**src/rtl/multicycle_control_fsm.sv**
```systemverilog
// ---------------------------------------------------------------------------
// multicycle_control_fsm
//   Control unit for a multicycle MIPS-style datapath. A two-process FSM
//   walks each instruction through fetch, decode and its execute/memory/
//   write-back phases. It drives the datapath mux selects, write enables
//   and the ALU operation code.
//
// Ports
//   clk        in   sole clock, rising edge
//   rst_n      in   asynchronous active-low reset
//   opcode     in   [5:0] instruction bits 31:26 (used live only in DECODE)
//   funct      in   [5:0] instruction bits 5:0  (used live only in DECODE)
//   zero       in   ALU zero flag, gates pc_write in BRANCH
//   mem_ready  in   memory handshake, looked at in FETCH, MEMRD and MEMWR
//   pc_write, ir_write, mem_read, mem_write, reg_write, alu_src_a   out [0:0]
//   alu_src_b, pc_src, reg_dst, mem_to_reg                          out [1:0]
//   alu_ctl    out  [3:0] team ALU operation code
//   illegal    out  high while parked in TRAP
//   state      out  [3:0] current state code
// ---------------------------------------------------------------------------
module multicycle_control_fsm (
    input  logic       clk,
    input  logic       rst_n,
    input  logic [5:0] opcode,
    input  logic [5:0] funct,
    input  logic       zero,
    input  logic       mem_ready,
    output logic       pc_write,
    output logic       ir_write,
    output logic       mem_read,
    output logic       mem_write,
    output logic       reg_write,
    output logic       alu_src_a,
    output logic [1:0] alu_src_b,
    output logic [1:0] pc_src,
    output logic [1:0] reg_dst,
    output logic [1:0] mem_to_reg,
    output logic [3:0] alu_ctl,
    output logic       illegal,
    output logic [3:0] state
);

    typedef enum logic [3:0] {
        S_FETCH  = 4'd0,  S_DECODE = 4'd1,  S_MEMADR = 4'd2,  S_MEMRD = 4'd3,
        S_MEMWB  = 4'd4,  S_MEMWR  = 4'd5,  S_REXEC  = 4'd6,  S_RWB   = 4'd7,
        S_IEXEC  = 4'd8,  S_IWB    = 4'd9,  S_BRANCH = 4'd10, S_JAL   = 4'd11,
        S_JR     = 4'd12, S_TRAP   = 4'd13
    } state_t;

    localparam logic [5:0] OP_RTYPE = 6'b000000;
    localparam logic [5:0] OP_LW    = 6'b100011;
    localparam logic [5:0] OP_SW    = 6'b101011;
    localparam logic [5:0] OP_ADDI  = 6'b001000;
    localparam logic [5:0] OP_ANDI  = 6'b001100;
    localparam logic [5:0] OP_BEQ   = 6'b000100;
    localparam logic [5:0] OP_JAL   = 6'b000011;

    localparam logic [5:0] FN_ADD = 6'b100000;
    localparam logic [5:0] FN_SLL = 6'b000000;
    localparam logic [5:0] FN_AND = 6'b100100;
    localparam logic [5:0] FN_NOR = 6'b100111;
    localparam logic [5:0] FN_SLT = 6'b101010;
    localparam logic [5:0] FN_JR  = 6'b001000;

    localparam logic [3:0] ALU_ADD  = 4'b0010;
    localparam logic [3:0] ALU_SLL  = 4'b0100;
    localparam logic [3:0] ALU_AND  = 4'b0000;
    localparam logic [3:0] ALU_NOR  = 4'b1100;
    localparam logic [3:0] ALU_JR   = 4'b1111;
    localparam logic [3:0] ALU_SLT  = 4'b0111;
    localparam logic [3:0] ALU_LW   = 4'b1000;
    localparam logic [3:0] ALU_SW   = 4'b1001;
    localparam logic [3:0] ALU_ADDI = 4'b0011;
    localparam logic [3:0] ALU_ANDI = 4'b0001;
    localparam logic [3:0] ALU_BEQ  = 4'b1010;
    localparam logic [3:0] ALU_JAL  = 4'b1011;

    state_t     state_q, state_d;
    logic [5:0] opcode_q, opcode_d;
    logic [5:0] funct_q, funct_d;
    // Low from reset until the first clock edge after release; holds the
    // outputs at 0 and the FSM in FETCH during that window.
    logic       run_q;

    function automatic logic [3:0] rtype_alu_ctl(input logic [5:0] fn);
        logic [3:0] ctl;
        case (fn)
            FN_ADD:  ctl = ALU_ADD;
            FN_SLL:  ctl = ALU_SLL;
            FN_AND:  ctl = ALU_AND;
            FN_NOR:  ctl = ALU_NOR;
            FN_SLT:  ctl = ALU_SLT;
            default: ctl = 4'b0000;
        endcase
        return ctl;
    endfunction

    function automatic state_t decode_next(input logic [5:0] op, input logic [5:0] fn);
        state_t nxt;
        case (op)
            OP_LW, OP_SW: nxt = S_MEMADR;
            OP_RTYPE: begin
                case (fn)
                    FN_JR:                                  nxt = S_JR;
                    FN_ADD, FN_SLL, FN_AND, FN_NOR, FN_SLT: nxt = S_REXEC;
                    default:                                nxt = S_TRAP;
                endcase
            end
            OP_ADDI, OP_ANDI: nxt = S_IEXEC;
            OP_BEQ:           nxt = S_BRANCH;
            OP_JAL:           nxt = S_JAL;
            default:          nxt = S_TRAP;
        endcase
        return nxt;
    endfunction

    // State, captured instruction fields and run enable
    always_ff @(posedge clk or negedge rst_n) begin
        if (!rst_n) begin
            state_q  <= S_FETCH;
            opcode_q <= 6'd0;
            funct_q  <= 6'd0;
            run_q    <= 1'b0;
        end else begin
            state_q  <= state_d;
            opcode_q <= opcode_d;
            funct_q  <= funct_d;
            run_q    <= 1'b1;
        end
    end

    // Next-state, instruction capture and Moore/Mealy output decode
    always_comb begin
        state_d    = state_q;
        opcode_d   = opcode_q;
        funct_d    = funct_q;
        pc_write   = 1'b0;
        ir_write   = 1'b0;
        mem_read   = 1'b0;
        mem_write  = 1'b0;
        reg_write  = 1'b0;
        alu_src_a  = 1'b0;
        alu_src_b  = 2'b00;
        pc_src     = 2'b00;
        reg_dst    = 2'b00;
        mem_to_reg = 2'b00;
        alu_ctl    = 4'b0000;
        illegal    = 1'b0;
        if (!run_q) begin
            state_d = S_FETCH;
        end else begin
            case (state_q)
                S_FETCH: begin
                    mem_read  = 1'b1;
                    alu_src_b = 2'b01;
                    alu_ctl   = ALU_ADD;
                    ir_write  = mem_ready;
                    pc_write  = mem_ready;
                    if (mem_ready) state_d = S_DECODE;
                    else           state_d = S_FETCH;
                end
                S_DECODE: begin
                    alu_src_b = 2'b11;
                    alu_ctl   = ALU_ADD;
                    // Later states only ever see these captured copies.
                    opcode_d  = opcode;
                    funct_d   = funct;
                    state_d   = decode_next(opcode, funct);
                end
                S_MEMADR: begin
                    alu_src_a = 1'b1;
                    alu_src_b = 2'b10;
                    if (opcode_q == OP_LW) begin
                        alu_ctl = ALU_LW;
                        state_d = S_MEMRD;
                    end else begin
                        alu_ctl = ALU_SW;
                        state_d = S_MEMWR;
                    end
                end
                S_MEMRD: begin
                    mem_read = 1'b1;
                    if (mem_ready) state_d = S_MEMWB;
                    else           state_d = S_MEMRD;
                end
                S_MEMWB: begin
                    reg_write  = 1'b1;
                    mem_to_reg = 2'b01;
                    state_d    = S_FETCH;
                end
                S_MEMWR: begin
                    mem_write = 1'b1;
                    if (mem_ready) state_d = S_FETCH;
                    else           state_d = S_MEMWR;
                end
                S_REXEC: begin
                    alu_src_a = 1'b1;
                    alu_ctl   = rtype_alu_ctl(funct_q);
                    state_d   = S_RWB;
                end
                S_RWB: begin
                    reg_write = 1'b1;
                    reg_dst   = 2'b01;
                    state_d   = S_FETCH;
                end
                S_IEXEC: begin
                    alu_src_a = 1'b1;
                    alu_src_b = 2'b10;
                    if (opcode_q == OP_ADDI) alu_ctl = ALU_ADDI;
                    else                     alu_ctl = ALU_ANDI;
                    state_d   = S_IWB;
                end
                S_IWB: begin
                    reg_write = 1'b1;
                    state_d   = S_FETCH;
                end
                S_BRANCH: begin
                    alu_src_a = 1'b1;
                    alu_ctl   = ALU_BEQ;
                    pc_src    = 2'b01;
                    pc_write  = zero;
                    state_d   = S_FETCH;
                end
                S_JAL: begin
                    pc_write   = 1'b1;
                    pc_src     = 2'b10;
                    reg_write  = 1'b1;
                    reg_dst    = 2'b10;
                    mem_to_reg = 2'b10;
                    alu_ctl    = ALU_JAL;
                    state_d    = S_FETCH;
                end
                S_JR: begin
                    alu_src_a = 1'b1;
                    alu_ctl   = ALU_JR;
                    pc_src    = 2'b11;
                    pc_write  = 1'b1;
                    state_d   = S_FETCH;
                end
                S_TRAP: begin
                    illegal = 1'b1;
                    state_d = S_TRAP;
                end
                // Unused encodings park in TRAP so a corrupted state is visible.
                default: begin
                    state_d = S_TRAP;
                end
            endcase
        end
    end

    assign state = state_q;

endmodule

```
**config.mk**
```make
export PLATFORM = ihp-sg13g2
export DESIGN_NAME = multicycle_control_fsm
export DESIGN_NICKNAME = d
export VERILOG_FILES = /design/src/rtl/multicycle_control_fsm.sv
export SDC_FILE = /design/constraint.sdc
export NUM_CORES = 1
export LEC_CHECK = 0
export ABC_CLOCK_PERIOD_IN_PS = 2500
export BUFFER_PORTS_ARGS = -buffer_cell sg13g2_buf_1
export CELL_PAD_IN_SITES_DETAIL_PLACEMENT = 1
export CELL_PAD_IN_SITES_GLOBAL_PLACEMENT = 1
export CORE_MARGIN = 22
export CORE_UTILIZATION = 45
export CTS_CLUSTER_DIAMETER = 150
export DETAILED_ROUTE_END_ITERATION = 7
export PLACE_DENSITY = 0.86
export SYNTH_ARGS = -nofsm -noshare
export SYNTH_HDL_FRONTEND = slang
export SYNTH_SLANG_ARGS = --single-unit
```
**constraint.sdc**
```tcl
create_clock -name clk -period 2.5 [get_ports clk]
set_input_delay 0.625 -clock clk [delete_from_list [all_inputs] [get_ports clk]]
set_output_delay 0.625 -clock clk [all_outputs]
set_load 0.005 [all_outputs]
```
**ihp-sg13g2_excerpts/config.mk**
```make
# Excerpt of ihp-sg13g2/config.mk
# The design's config.mk overrides what is set with ?=.
export DONT_USE_CELLS += \
sg13g2_lgcp_1 \
sg13g2_sighold \
sg13g2_slgcp_1 \
sg13g2_dfrbp_2
export IO_PLACER_V ?= Metal2
export IO_PLACER_H ?= Metal3
export CORE_MARGIN ?= 17.5
export PLACE_DENSITY ?= 0.65
export MIN_ROUTING_LAYER    ?= Metal2
export MAX_ROUTING_LAYER    ?= Metal5
```
**ihp-sg13g2_excerpts/tech.lef**
```lef
# Excerpt of ihp-sg13g2/lef/sg13g2_tech.lef
LAYER Metal1
  TYPE ROUTING ;
  DIRECTION HORIZONTAL ;
  PITCH 0.42 ;
  WIDTH 0.16 ;
END Metal1
LAYER Metal2
  TYPE ROUTING ;
  DIRECTION VERTICAL ;
  PITCH 0.48 ;
  WIDTH 0.20 ;
END Metal2
LAYER Metal3
  TYPE ROUTING ;
  DIRECTION HORIZONTAL ;
  PITCH 0.42 ;
  WIDTH 0.20 ;
END Metal3
LAYER Metal4
  TYPE ROUTING ;
  DIRECTION VERTICAL ;
  PITCH 0.48 ;
  WIDTH 0.20 ;
END Metal4
LAYER Metal5
  TYPE ROUTING ;
  DIRECTION HORIZONTAL ;
  PITCH 0.42 ;
  WIDTH 0.20 ;
END Metal5
# Excerpt of ihp-sg13g2/lef/sg13g2_stdcell.lef
SITE CoreSite
  CLASS CORE ;
  SIZE 0.48 BY 3.78 ;
END CoreSite
```
**ihp-sg13g2_excerpts/setRC.tcl**
```tcl
# Excerpt of ihp-sg13g2/setRC.tcl
# kohm/um and pF/um, for estimates until the routed wires are extracted.
set_layer_rc -layer Metal2 -resistance 2.53519E-03 -capacitance 1.69121E-04
set_layer_rc -layer Metal3 -resistance 1.54329E-03 -capacitance 1.82832E-04
set_layer_rc -layer Metal4 -resistance 6.31424E-04 -capacitance 1.66454E-04
set_layer_rc -layer Metal5 -resistance 6.84051E-04 -capacitance 8.57431E-05
set_wire_rc -signal -resistance 2.07259E-03 -capacitance 1.73072E-04
set_wire_rc -clock -resistance 2.48603E-03 -capacitance 1.44812E-04
```
**ihp-sg13g2_excerpts/cells.lib**
```liberty
/* Excerpt of the cell library that the flow read, with its values unchanged. It holds, for a
   selection of cell families, the type with the most total area after synthesis (run 1). Some cells
   of the worst setup path after layout (run 1) are included. Delay tables are given for some arcs
   of that path. Further tables are examples, with their first few index points only. Everything
   else is left out. */
/* ihp-sg13g2/lib/sg13g2_stdcell_typ_1p20V_25C.lib */
library (sg13g2_stdcell_typ_1p20V_25C) {
  delay_model : table_lookup;
  capacitive_load_unit (1,pf);
  leakage_power_unit : "1pW";
  time_unit : "1ns";
  voltage_unit : "1V";
  input_threshold_pct_fall : 50;
  input_threshold_pct_rise : 50;
  nom_temperature : 25;
  nom_voltage : 1.2;
  output_threshold_pct_fall : 50;
  output_threshold_pct_rise : 50;
  slew_lower_threshold_pct_fall : 20;
  slew_lower_threshold_pct_rise : 20;
  slew_upper_threshold_pct_fall : 80;
  slew_upper_threshold_pct_rise : 80;
  operating_conditions (sg13g2_stdcell_typ_1p20V_25C) {
    process : 1;
    temperature : 25;
    voltage : 1.2;
  }
  lu_table_template (TIMING_DELAY_7x7ds1) {
    variable_1 : input_net_transition;
    variable_2 : total_output_net_capacitance;
  }
  power_lut_template (passive_POWER_7x1ds1) {
    variable_1 : input_transition_time;
  }
  cell (sg13g2_and2_1) {
    area : 9.072;
    pin (X) {
      direction : "output";
      function : "(A*B)";
      timing () {
        related_pin : "B";
        timing_sense : positive_unate;
        timing_type : combinational;
        cell_rise (TIMING_DELAY_7x7ds1) {
          index_1 ("0.0186, 0.0966, 0.174, 0.3294, 0.6408, 1.263, 2.5074");
          index_2 ("0.001, 0.0234, 0.039, 0.0648, 0.108, 0.18, 0.3");
          values ( \
            "0.0708644, 0.139707, 0.183297, 0.254913, 0.374553, 0.573992, 0.906072", \
            "0.101782, 0.171414, 0.21506, 0.286705, 0.406499, 0.60576, 0.938076", \
            "0.12286, 0.19369, 0.237393, 0.309169, 0.428788, 0.628273, 0.960245", \
            "0.153264, 0.226618, 0.270243, 0.341977, 0.461873, 0.661303, 0.993491", \
            "0.194895, 0.275986, 0.319144, 0.390797, 0.510158, 0.709518, 1.04161", \
            "0.249501, 0.343695, 0.388548, 0.460117, 0.57928, 0.778562, 1.11102", \
            "0.321032, 0.436225, 0.485923, 0.559083, 0.679413, 0.879465, 1.2122" \
          );
        }
      }
    }
    pin (A) {
      direction : "input";
      capacitance : 0.00254256;
    }
    pin (B) {
      direction : "input";
      capacitance : 0.00253612;
    }
  }
  cell (sg13g2_dfrbpq_1) {
    area : 48.9888;
    cell_leakage_power : 510.516;
    pin (Q) {
      direction : "output";
      function : "IQ";
    }
    pin (CLK) {
      direction : "input";
      capacitance : 0.00276968;
      internal_power () {
        rise_power (passive_POWER_7x1ds1) {
          index_1 ("0.0186, 0.0966");
          values ( \
            "0.0110468, 0.0106605" \
          );
        }
      }
    }
    pin (D) {
      direction : "input";
      capacitance : 0.00141962;
    }
    pin (RESET_B) {
      direction : "input";
      capacitance : 0.00508666;
    }
    ff (IQ,IQN) {
      clear : "RESET_B'";
      clocked_on : "CLK";
      next_state : "D";
    }
  }
  cell (sg13g2_mux2_1) {
    area : 18.144;
    cell_leakage_power : 246.339;
    pin (X) {
      direction : "output";
      function : "(!S*A0)+(S*A1)";
    }
    pin (A0) {
      direction : "input";
      capacitance : 0.00278055;
    }
    pin (A1) {
      direction : "input";
      capacitance : 0.00288461;
    }
    pin (S) {
      direction : "input";
      capacitance : 0.00505031;
    }
  }
  cell (sg13g2_nand2b_2) {
    area : 14.5152;
    pin (Y) {
      direction : "output";
      function : "!(!A_N*B)";
      timing () {
        related_pin : "B";
        timing_sense : negative_unate;
        timing_type : combinational;
        cell_fall (TIMING_DELAY_7x7ds1) {
          index_1 ("0.0186, 0.0966, 0.174, 0.3294, 0.6408, 1.263, 2.5074");
          index_2 ("0.001, 0.0468, 0.078, 0.1296, 0.216, 0.36, 0.6");
          values ( \
            "0.0274965, 0.129096, 0.195818, 0.305778, 0.489816, 0.795967, 1.30659", \
            "0.0485484, 0.170376, 0.237851, 0.348011, 0.532262, 0.838785, 1.34963", \
            "0.0602434, 0.206255, 0.277839, 0.389677, 0.573805, 0.880281, 1.39175", \
            "0.0761152, 0.262702, 0.346226, 0.467526, 0.655995, 0.963397, 1.47363", \
            "0.099079, 0.347005, 0.453088, 0.598841, 0.810331, 1.13004, 1.64208", \
            "0.131598, 0.468002, 0.607383, 0.796731, 1.05601, 1.42521, 1.97253", \
            "0.178514, 0.631787, 0.824381, 1.07649, 1.41881, 1.88333, 2.53376" \
          );
        }
      }
    }
    pin (A_N) {
      direction : "input";
      capacitance : 0.00219968;
    }
    pin (B) {
      direction : "input";
      capacitance : 0.00561566;
    }
  }
  cell (sg13g2_o21ai_1) {
    area : 9.072;
    cell_leakage_power : 126.64;
    pin (Y) {
      direction : "output";
      function : "!((A1+A2)*B1)";
    }
    pin (A1) {
      direction : "input";
      capacitance : 0.00337155;
    }
    pin (A2) {
      direction : "input";
      capacitance : 0.0033406;
    }
    pin (B1) {
      direction : "input";
      capacitance : 0.00320963;
    }
  }
}
```
The excerpt's cells in the synthesized netlist (run 1) --
Instances and area:
- dfrbpq_1 | count 17, area 832.8 sq um
- mux2_1 | count 11, area 199.6 sq um
- o21ai_1 | count 18, area 163.3 sq um
- and2_1 | count 5, area 45.4 sq um
- nand2b_2 | count 1, area 14.5 sq um
- types not in the excerpt (27) | count 122, area 1206.3 sq um
- total | count 174, area 2461.9 sq um

Cell delays on the worst setup path of the routed design (run 1) --
Loads are pin plus wire capacitance. Wire resistance can move a delay away from a plain table lookup.
Start of the path: kind reg-to-output, clock arrival at the launching flip-flop 0.1831 ns
Arc by arc:
- dfrbpq_1 | pins CLK -> Q, edges rise -> rise, wire delay to the input 0.0000 ns, input transition 0.0387 ns, load capacitance 0.0254 pF, cell delay 0.2366 ns
- buf_1 | pins A -> X, edges rise -> rise, wire delay to the input 0.0002 ns, input transition 0.1088 ns, load capacitance 0.0367 pF, cell delay 0.1897 ns
- nand2b_2 | pins B -> Y, edges rise -> fall, wire delay to the input 0.0003 ns, input transition 0.1551 ns, load capacitance 0.0204 pF, cell delay 0.1167 ns
- nor4_2 | pins C -> Y, edges fall -> rise, wire delay to the input 0.0002 ns, input transition 0.0920 ns, load capacitance 0.0142 pF, cell delay 0.1939 ns
- a22oi_1 | pins A2 -> Y, edges rise -> fall, wire delay to the input 0.0001 ns, input transition 0.1774 ns, load capacitance 0.0090 pF, cell delay 0.1410 ns
- o21ai_1 | pins B1 -> Y, edges fall -> rise, wire delay to the input 0.0001 ns, input transition 0.0911 ns, load capacitance 0.0040 pF, cell delay 0.0611 ns
- and2_1 | pins B -> X, edges rise -> rise, wire delay to the input 0.0000 ns, input transition 0.0819 ns, load capacitance 0.0028 pF, cell delay 0.1014 ns
- buf_1 | pins A -> X, edges rise -> rise, wire delay to the input 0.0000 ns, input transition 0.0266 ns, load capacitance 0.0083 pF, cell delay 0.0746 ns
At the end point: arrival 1.2992 ns, data required time 1.8750 ns, path slack 0.5758 ns

==> metrics.txt, run 1 <==
status complete, no violations; Slew headroom 89.0%; diodes inserted 0; starting density of the core 46.7%; area taken by multi-input logic gates 1420 um^2; Synth cell types 32; Crit path arrival time 1.30 ns; Num CTS Buffers 5; Total Nets Final 238; crit path max fanout 7; P per Cell Area 418 nW/um^2; Worst Skew 0.00276 ns; GR Overflow Total 0; post-cts resize count 0; register area share after synthesis 33.8%; WS Path Type register to output pin; CTS max path bufs 2; Setup TNS 0 ns; Die Area 13,900 um^2; VDD IR-drop max 2.78 mV; Routed Antenna Nets 0; worst reg2reg path depth 8; Port Buf Inserts 38; register area 833 um^2; Clock Tree Root buf_4; top-area cell type share of the netlist area 33.8%; synthesized flop and latch total 17; initial antenna violation count 0; Leakage 140 nW; number of global-route vias before repair 1,430; Startpoint Class register; post-place setup slack 0.790 ns; Finished Cell Area 2760 um^2; crit path capture type output pin; HPWL after detailed placement 4.96 mm; synth top area cells dfrbpq_1, mux2_1, o21ai_1; Overall Global Routing Usage 5.98%; TritonCTS clock tree done; crit path time final 1.92 ns; Final period util 77.0%; Mapped Avg Cell Area 14.2 um^2; Worst Setup EP alu_ctl[0]; Area Overhead vs Synth 12.1%; type of the worst min-delay path register to register; gpl congestion 0.520; Synth Instances 174; DR pass1 iterations 4; Die X 118 um; RSZ-0062 raised after global routing false; filler cell count 413; overall die height 118 um; via count 1,412; yosys warns 1; Mapped Nets 190; WL per Instance 26.3 um; max_cap viols 0; clk sinks 17; Yosys top cell by area dfrbpq_1; WL final 5.87 mm; synthesized cell area 2460 um^2; worst path required time 1.88 ns; Hold Fails Final Rpt 0; max-fanout violation count 0; drt via density 6.33; fmax 520 MHz; Placement Cell Area 2670 um^2; Worst-Skew Late Latency 0.18 ns; Critical path origin state[1]; R2R Setup Slk 1.12 ns; core area 5270 um^2; number of DRC markers in iteration 0 98; largest net degree at the start of global routing 9; CTS hold repair buffers 0; Setup Viol. Count Final 0; first-pass GRT wire length 9.40 mm; # rows 19; Crit Reg-Reg Startpoint state[0]; clock-pin slew on the worst setup and hold paths 0.04 ns; Slew Viols, Final 0; IO Count 39; DR DRC count 0; slew of the pin with the lowest slew margin 0.276 ns; setup ws final 0.576 ns; proportion of layout cells with a drive suffix above 1 4.93%; H-Tree Depth 2; r2r endpoint state[0]; postcts setup bufs 0; tapcell count 0
==> state kept, by name, indices dropped and copies added (netlist names) <==
name and count:
opcode_q 6, state 4, run_q 1, funct_q 6
==> placed cells by master, fill, tap and decap left out <==
cell type	count
dfrbpq_1	17
and2_1	5
nor3_2	2
nor2_1	15
buf_1	52
or2_1	2
inv_1	10
nand2b_2	1
nand2_2	1
xnor2_1	1
nand4_1	6
nor2b_1	13
mux2_1	11
nor3_1	11
nand2_1	11
nor4_2	1
tiehi	1
nor2b_2	1
nand3_1	6
buf_4	5
nand2b_1	5
nor4_1	1
nand3b_1	1
and3_1	1
xor2_1	2
and4_1	1
a221oi_1	1
a21o_1	4
a22oi_1	6
a21oi_1	11
o21ai_1	18
==> Yosys cell counts <==
| master | instances |
|---|---|
| o21ai_1 | 18 |
| dfrbpq_1 | 17 |
| nor2_1 | 15 |
| nor2b_1 | 13 |
| a21oi_1 | 11 |
| mux2_1 | 11 |
| nand2_1 | 11 |
| nor3_1 | 11 |
| inv_1 | 7 |
| a22oi_1 | 6 |
| nand3_1 | 6 |
| nand4_1 | 6 |
| and2_1 | 5 |
| buf_8 | 5 |
| nand2b_1 | 5 |
| a21o_1 | 4 |
| buf_2 | 4 |
| buf_1 | 2 |
| nor3_2 | 2 |
| or2_1 | 2 |
| xor2_1 | 2 |
| a221oi_1 | 1 |
| and3_1 | 1 |
| and4_1 | 1 |
| nand2_2 | 1 |
| nand2b_2 | 1 |
| nand3b_1 | 1 |
| nor2b_2 | 1 |
| nor4_1 | 1 |
| nor4_2 | 1 |
| tiehi | 1 |
| xnor2_1 | 1 |
==> critical path, cell delays in order (launching register included) <==
cell	delay, ns
dfrbpq_1	0.24
buf_1	0.19
nand2b_2	0.12
nor4_2	0.19
a22oi_1	0.14
o21ai_1	0.06
and2_1	0.10
buf_1	0.07
==> stage by stage <==
| step | cells | hold slack [ns] | utilization (%) | power [W] |
|---|---|---|---|---|
| after floorplan | 174 | 0.289 | - | 0.000908 |
| after global placement | 215 | 0.306 | 50.6 | 0.000986 |
| after detailed placement | 215 | 0.315 | 50.6 | 0.00102 |
| after CTS | 223 | 0.325 | 52.3 | 0.00116 |
| after global routing | 223 | 0.344 | 52.3 | 0.00123 |
| final | 223 | 0.324 | 52.3 | 0.00115 |
==> power by group <==
part,switching [W],total [W],internal (W)
clock,0.0000630,0.000140,0.0000769
sequential,0.0000644,0.000591,0.000526
combinational,0.000226,0.000423,0.000196
total,0.000354,0.00115,0.000800
==> metal layers <==
metal	wire, um	GRT usage, %	part of all wire, %
Metal2	3330	16.9	57
Metal3	2430	8.19	41
Metal4	106	0	1.8
Metal5	0	0	0
==> area by class of cell <==
type | count | area share (%)
multi-input combinational | 138 | 51.3
sequential | 17 | 30.2
timing repair buffer | 52 | 13.7
clock buffer | 5 | 2.63
inverter | 7 | 1.38
clock inverter | 3 | 0.592
tie | 1 | 0.263
==> worst min-delay path by stage <==
stage / startpoint / to / slack (ns) / cells after the start
4_1_cts: opcode_q[2] / opcode_q[2] / 0.33 / 1
3_3_place_gp: opcode_q[0] / opcode_q[0] / 0.31 / 2
5_1_grt: opcode_q[0] / opcode_q[0] / 0.34 / 2
2_1_floorplan: opcode_q[0] / opcode_q[0] / 0.29 / 2
3_5_place_dp: opcode_q[2] / opcode_q[2] / 0.31 / 1
6_report: opcode_q[0] / opcode_q[0] / 0.32 / 2
==> cells by family after synthesis <==
family / count (synthesis) / synth area share [%]
other: 1 / 0.295
AOI/OAI and AO/OA: 40 / 16.0
DFF: 17 / 33.8
and+or+nand+nor: 84 / 31.6
buffers and inverters: 18 / 8.40
xor gates and xnor gates: 3 / 1.77
muxes: 11 / 8.11
No activity file was read; power rests on OpenSTA's default activity.
==> inputs of run 2 (changes only) <==
--- a/config.mk
+++ b/config.mk
@@ -5,15 +5,16 @@
 export SDC_FILE = /design/constraint.sdc
 export NUM_CORES = 1
 export LEC_CHECK = 0
-export ABC_CLOCK_PERIOD_IN_PS = 2500
+export ABC_CLOCK_PERIOD_IN_PS = 1850
 export BUFFER_PORTS_ARGS = -buffer_cell sg13g2_buf_1
 export CELL_PAD_IN_SITES_DETAIL_PLACEMENT = 1
 export CELL_PAD_IN_SITES_GLOBAL_PLACEMENT = 1
+export CORE_ASPECT_RATIO = 1.5
 export CORE_MARGIN = 22
-export CORE_UTILIZATION = 45
+export CORE_UTILIZATION = 41
 export CTS_CLUSTER_DIAMETER = 150
 export DETAILED_ROUTE_END_ITERATION = 7
-export PLACE_DENSITY = 0.86
+export PLACE_DENSITY = 0.79
 export SYNTH_ARGS = -nofsm -noshare
 export SYNTH_HDL_FRONTEND = slang
 export SYNTH_SLANG_ARGS = --single-unit
==> constraint.sdc (replaced) <==
create_clock -name clk -period 1.85 [get_ports clk]
set_input_delay 0.4625 -clock clk [delete_from_list [all_inputs] [get_ports clk]]
set_output_delay 0.4625 -clock clk [all_outputs]
set_load 0.005 [all_outputs]
==> run 2 against run 1 <==
Against the previous run:
- combinational power grew 34%
- core utilization shrank 3.9 points
- clock power grew 35%
- worst setup slack lost 0.43 ns
- highest routed layer unchanged
- via count shrank 1.1%
- power grew 34%
==> metrics.txt, run 2 (same netlist as run 1, synthesis figures left out) <==
Total Nets Final 238 (unchanged); final cell count without fillers 223 (unchanged); CTS hold repair buffers 0 (unchanged); Hold WS 0.321 ns (was 0.324 ns); Worst-Skew Late Latency 0.18 ns (about the same); Area Overhead vs Synth 12.1% (unchanged); starting density of the core 43.2% (was 46.7%); diodes inserted 0 (unchanged); Slew Viols, Final 0 (unchanged); most frequent CP cell buf_1 (unchanged); WL final 5.95 mm (was 5.87 mm); postcts setup bufs 0 (unchanged); proportion of layout cells with a drive suffix above 1 4.93% (unchanged); worst hold path depth 1 (was 2); RSZ-0062 raised after global routing false (unchanged); Clock Tree Root buf_4 (unchanged); fmax 587 MHz; Startpoint Class register (unchanged); Leakage 168 nW (was 140 nW); DR DRC count 0 (unchanged); Worst path slowest cell dfrbpq_1 (unchanged); post-cts resize count 0 (unchanged); clk sinks 17 (unchanged); overall die height 139 um (was 118 um); Internal Power 0.00108 W (was 0.000800 W); Setup TNS 0 ns (unchanged); max_cap viols 0 (unchanged); HPWL after detailed placement 5.15 mm (was 4.96 mm); Routed Antenna Nets 0 (unchanged); Overall Global Routing Usage 5.69% (was 5.98%); DR pass1 iterations 4 (unchanged); tapcell count 0 (unchanged); TritonCTS clock tree done (unchanged); Hold Fails Final Rpt 0 (unchanged); CTS max path bufs 2 (unchanged); Final Util 48.4% (was 52.3%); crit path capture type output pin (unchanged); Clk pwr share 12.2% (was 12.1%); status complete, no violations (unchanged); VDD IR-drop max 4.20 mV (was 2.78 mV); worst path required time 1.39 ns (was 1.88 ns); WS Path Type register to output pin (unchanged); critical path's top delay family buffers and inverters (was simple AND/OR/NAND/NOR gates); CP Cell Sequence buf_1 > inv_1 > a21o_1 > a22oi_1 > nand3_1 > and2_1 > buf_1 (was buf_1 > nand2b_2 > nor4_2 > a22oi_1 > o21ai_1 > and2_1 > buf_1); number of global-route vias before repair 1,377 (was 1,430); largest net degree at the start of global routing 9 (unchanged); Setup Viol. Count Final 0 (unchanged); register share of total power 51.2% (about the same); H-Tree Depth 2 (unchanged); IO Count 39 (unchanged); crit path max fanout 8 (was 7); clock-pin slew on the worst setup and hold paths 0.04 ns (about the same); drt via density 6.26 (was 6.33); Worst Skew 0.00457 ns (was 0.00276 ns); total power 0.00155 W (was 0.00115 W); most frequent cells in the layout buf_1, o21ai_1, dfrbpq_1, nor2_1, nor2b_1 (unchanged); net switching fraction of the power 30.3% (was 30.7%); net switching power 0.000469 W (was 0.000354 W); slew of the pin with the lowest slew margin 0.231 ns (was 0.276 ns); Die X 107 um (was 118 um); placed insts 215 (unchanged); slowest stage delay, CP 0.20 ns (was 0.24 ns); R2R Setup Slk 0.47 ns (was 1.12 ns); via count 1,397 (was 1,412); # rows 24 (was 19); Crit Reg-Reg Startpoint state[0] (unchanged); core area 5700 um^2 (was 5270 um^2); crit path time final 1.70 ns; Crit path arrival time 1.24 ns (was 1.30 ns); WL per Instance 26.7 um (was 26.3 um); P per Cell Area 562 nW/um^2 (was 418 nW/um^2); GR Overflow Total 0 (unchanged); type of the worst min-delay path register to register (unchanged); gpl congestion 0.496 (was 0.520); power share of the combinational group 36.7% (was 36.6%); initial antenna violation count 0 (unchanged); Die Area 14,900 um^2 (was 13,900 um^2); commonest non-fill, non-tap cell in the layout buf_1 (unchanged); Buf/Inv on CP 3 (was 2); first-pass GRT wire length 9.16 mm (was 9.40 mm); Worst Hold End opcode_q[2] (was opcode_q[0]); Final period util 92.0%; Port Buf Inserts 38 (unchanged); max-fanout violation count 0 (unchanged); r2r endpoint state[2] (was state[0]); Num CTS Buffers 5 (unchanged); HP Start opcode_q[2] (was opcode_q[0]); worst reg2reg path depth 7 (was 8); Slew headroom 90.8% (was 89.0%); number of DRC markers in iteration 0 69 (was 98)
[run 2: cell counts in the layout (fill, tap and decap cells not counted)]
No cell type changed its count.
[run 2: how the worst max path moves through the flow]
stage / startpoint / to / slack, ns / depth (start not counted)
global route: state[2] / alu_ctl[0] / 0.09 / 6
CTS: state[0] / alu_ctl[1] / 0.16 / 7
detailed placement: state[0] / alu_ctl[1] / 0.38 / 7
floorplan: state[0] / alu_ctl[0] / 0.57 / 6
finish: state[0] / alu_ctl[1] / 0.15 / 7
global placement: state[0] / alu_ctl[1] / 0.40 / 7
[run 2: final cells by class]
class,instances,area [um^2]
Clock buffer,5,72.6
Clock inverter,3,16.3
Fill cell,448,2940
Inverter,7,38.1
Multi-Input combinational cell,138,1420
Sequential cell,17,833
Tie cell,1,7.26
Timing Repair Buffer,52,377
[run 2: routing by layer]
metal / share of wire [%] / vias to the layer above / routed length [um] / GRT usage (%)
Metal1: - / 723 / - / -
Metal2: 59 / 644 / 3490 / 17.0
Metal3: 39 / 30 / 2310 / 6.83
Metal4: 2.6 / 0 / 156 / 0
Metal5: 0 / - / 0 / 0
[run 2: power groups by stage]
stage / Combinational [W] / Sequential (W) / Clock (W)
after global placement: 0.000544 / 0.000791 / 0
after global routing: 0.000620 / 0.000808 / 0.000207
final: 0.000568 / 0.000793 / 0.000189
after CTS: 0.000569 / 0.000796 / 0.000193
after detailed placement: 0.000566 / 0.000802 / 0
after floorplan: 0.000451 / 0.000776 / 0
[run 2: metrics by stage]
stage	cell area (um^2)	setup slack, ns
after floorplan	2460	0.574
after global placement	2670	0.398
after CTS	2760	0.163
after detailed placement	2670	0.375
after global routing	2760	0.0894
final	2760	0.148
==> inputs of run 3 (changes only) <==
--- a/config.mk
+++ b/config.mk
@@ -11,10 +11,10 @@
 export CELL_PAD_IN_SITES_GLOBAL_PLACEMENT = 1
 export CORE_ASPECT_RATIO = 1.5
 export CORE_MARGIN = 22
-export CORE_UTILIZATION = 41
+export CORE_UTILIZATION = 36
 export CTS_CLUSTER_DIAMETER = 150
 export DETAILED_ROUTE_END_ITERATION = 7
-export PLACE_DENSITY = 0.79
+export PLACE_DENSITY = 0.71
 export SYNTH_ARGS = -nofsm -noshare
 export SYNTH_HDL_FRONTEND = slang
 export SYNTH_SLANG_ARGS = --single-unit
==> run 3 against run 2 <==
Against the previous run:
- hold slack worse by 0.0012 ns
- power is 0.15% higher
- largest power group unchanged
- largest cell class unchanged
- global-route usage is 0.43 points lower
- highest routed layer unchanged
- clock-buffer cell count stayed put
- register-to-register slack better by 0.03 ns
- first-iteration DRC count stayed put
- die area is 8.7% higher
- sequential share of layout area is 0.079 points lower
- worst setup slack worse by 0.013 ns
==> metrics.txt, run 3 (same netlist as run 1, synthesis figures left out) <==
status complete, no violations (unchanged); crit path time final 1.71 ns (was 1.70 ns); Placement Cell Area 2680 um^2 (was 2670 um^2); Area Overhead vs Synth 12.4% (was 12.1%); max_cap viols 0 (unchanged); worst path required time 1.39 ns (about the same); CTS hold repair buffers 0 (unchanged); CP Cell Sequence buf_1 > buf_1 > buf_1 > xor2_1 > o21ai_1 > nor3_1 > buf_1 (was buf_1 > inv_1 > a21o_1 > a22oi_1 > nand3_1 > and2_1 > buf_1); type of the worst min-delay path register to register (unchanged); largest net degree at the start of global routing 9 (unchanged); Slew Viols, Final 0 (unchanged); Buf/Inv on CP 4 (was 3); starting density of the core 37.3% (was 43.2%); number of global-route vias before repair 1,432 (was 1,377); post-cts resize count 0 (unchanged); Setup TNS 0 ns (unchanged); TritonCTS clock tree done (unchanged); crit path max fanout 6 (was 8); RSZ-0062 raised after global routing false (unchanged); crit path capture type output pin (unchanged); Routed Antenna Nets 0 (unchanged); GR Overflow Total 0 (unchanged); Worst path slowest cell dfrbpq_1 (unchanged); Num CTS Buffers 5 (unchanged); WL final 6.05 mm (was 5.95 mm); tapcell count 0 (unchanged); critical path's top delay family buffers and inverters (unchanged); core area 6600 um^2 (was 5700 um^2); first-pass GRT wire length 9.50 mm (was 9.16 mm); gpl congestion 0.528 (was 0.496); postcts setup bufs 0 (unchanged); Slew headroom 89.1% (was 90.8%); DR DRC count 0 (unchanged); via count 1,401 (was 1,397); fmax 583 MHz (was 587 MHz); total power 0.00155 W (about the same); proportion of layout cells with a drive suffix above 1 4.91% (was 4.93%); # rows 26 (was 24); number of DRC markers in iteration 0 69 (unchanged); most frequent CP cell buf_1 (unchanged); DR pass1 iterations 4 (unchanged); max-fanout violation count 0 (unchanged); Die Area 16,200 um^2 (was 14,900 um^2); Worst-Skew Late Latency 0.19 ns (was 0.18 ns); Crit path arrival time 1.25 ns (was 1.24 ns); Finished Cell Area 2770 um^2 (was 2760 um^2); HPWL after detailed placement 5.08 mm (was 5.15 mm); Clock Tree Root buf_4 (unchanged); clk sinks 17 (unchanged); drt via density 6.25 (was 6.26); diodes inserted 0 (unchanged); slowest stage delay, CP 0.21 ns (was 0.20 ns); Final period util 92.7% (was 92.0%); WL per Instance 27.0 um (was 26.7 um); P per Cell Area 561 nW/um^2 (was 562 nW/um^2); slew of the pin with the lowest slew margin 0.273 ns (was 0.231 ns); Worst Skew 0.00386 ns (was 0.00457 ns); CTS max path bufs 2 (unchanged); Total Nets Final 239 (was 238); H-Tree Depth 2 (unchanged); Hold Fails Final Rpt 0 (unchanged); Final Util 41.9% (was 48.4%); Startpoint Class register (unchanged); WS Path Type register to output pin (unchanged); initial antenna violation count 0 (unchanged); Die X 112 um (was 107 um); commonest non-fill, non-tap cell in the layout buf_1 (unchanged); most frequent cells in the layout buf_1, o21ai_1, dfrbpq_1, nor2_1, nor2b_1 (unchanged); Leakage 226 nW (was 168 nW); IO Count 39 (unchanged); Setup Viol. Count Final 0 (unchanged); Port Buf Inserts 38 (unchanged); VDD IR-drop max 5.06 mV (was 4.20 mV); Overall Global Routing Usage 5.26% (was 5.69%); overall die height 145 um (was 139 um); clock-pin slew on the worst setup and hold paths 0.04 ns (about the same)
==> run 3: changes by cell type in the layout (fill, tap and decap cells not counted) <==
cell and delta:
buf_1 +1
==> run 3: layer usage <==
layer / global-route usage (%) / wire length [um] / vias to the layer above
Metal1: - / - / 727
Metal2: 15.5 / 3550 / 645
Metal3: 6.65 / 2360 / 29
Metal4: 0 / 142 / 0
Metal5: 0 / 0 / -
==> run 3: power by group <==
group | switching [W] | internal, W
Clock | 0.0000854 | 0.000104
Sequential | 0.0000919 | 0.000711
Combinational | 0.000293 | 0.000267
==> run 3: through the flow <==
step	worst slack, ns	hold slack [ns]	cells
after floorplan	0.574	0.289	174
final	0.135	0.319	224
after detailed placement	0.336	0.315	216
after global placement	0.396	0.310	216
after CTS	0.130	0.326	224
after global routing	0.0208	0.342	224
==> run 3: path summary, 6_finish.rpt <==
path | start | endpoint | slack [ns] | depth (start not counted)
min | opcode_q[0] | opcode_q[0] | 0.32 | 2
min reg2reg | opcode_q[0] | opcode_q[0] | 0.32 | 2
min in group asynchronous | rst_n | funct_q[3] | 0.54 | 1
max in group asynchronous | rst_n | opcode_q[5] | 1.03 | 2
max reg2reg | state[1] | opcode_q[4] | 0.50 | 7
max | state[1] | alu_src_b[1] | 0.14 | 7
==> run 3: cell type report <==
class	instances	area, um^2
fill	517	3840
multi-input combinational	138	1420
sequential	17	833
timing repair buffer	53	385
clock buffer	5	72.6
inverter	7	38.1
clock inverter	3	16.3
tie	1	7.26
==> run 3: worst min-delay path: cells and delay by family (launching register included) <==
family,cells,cell delay (ns)
buffers and inverters,1,0.05
AOI/OAI and AO/OA,1,0.06
DFF,1,0.18
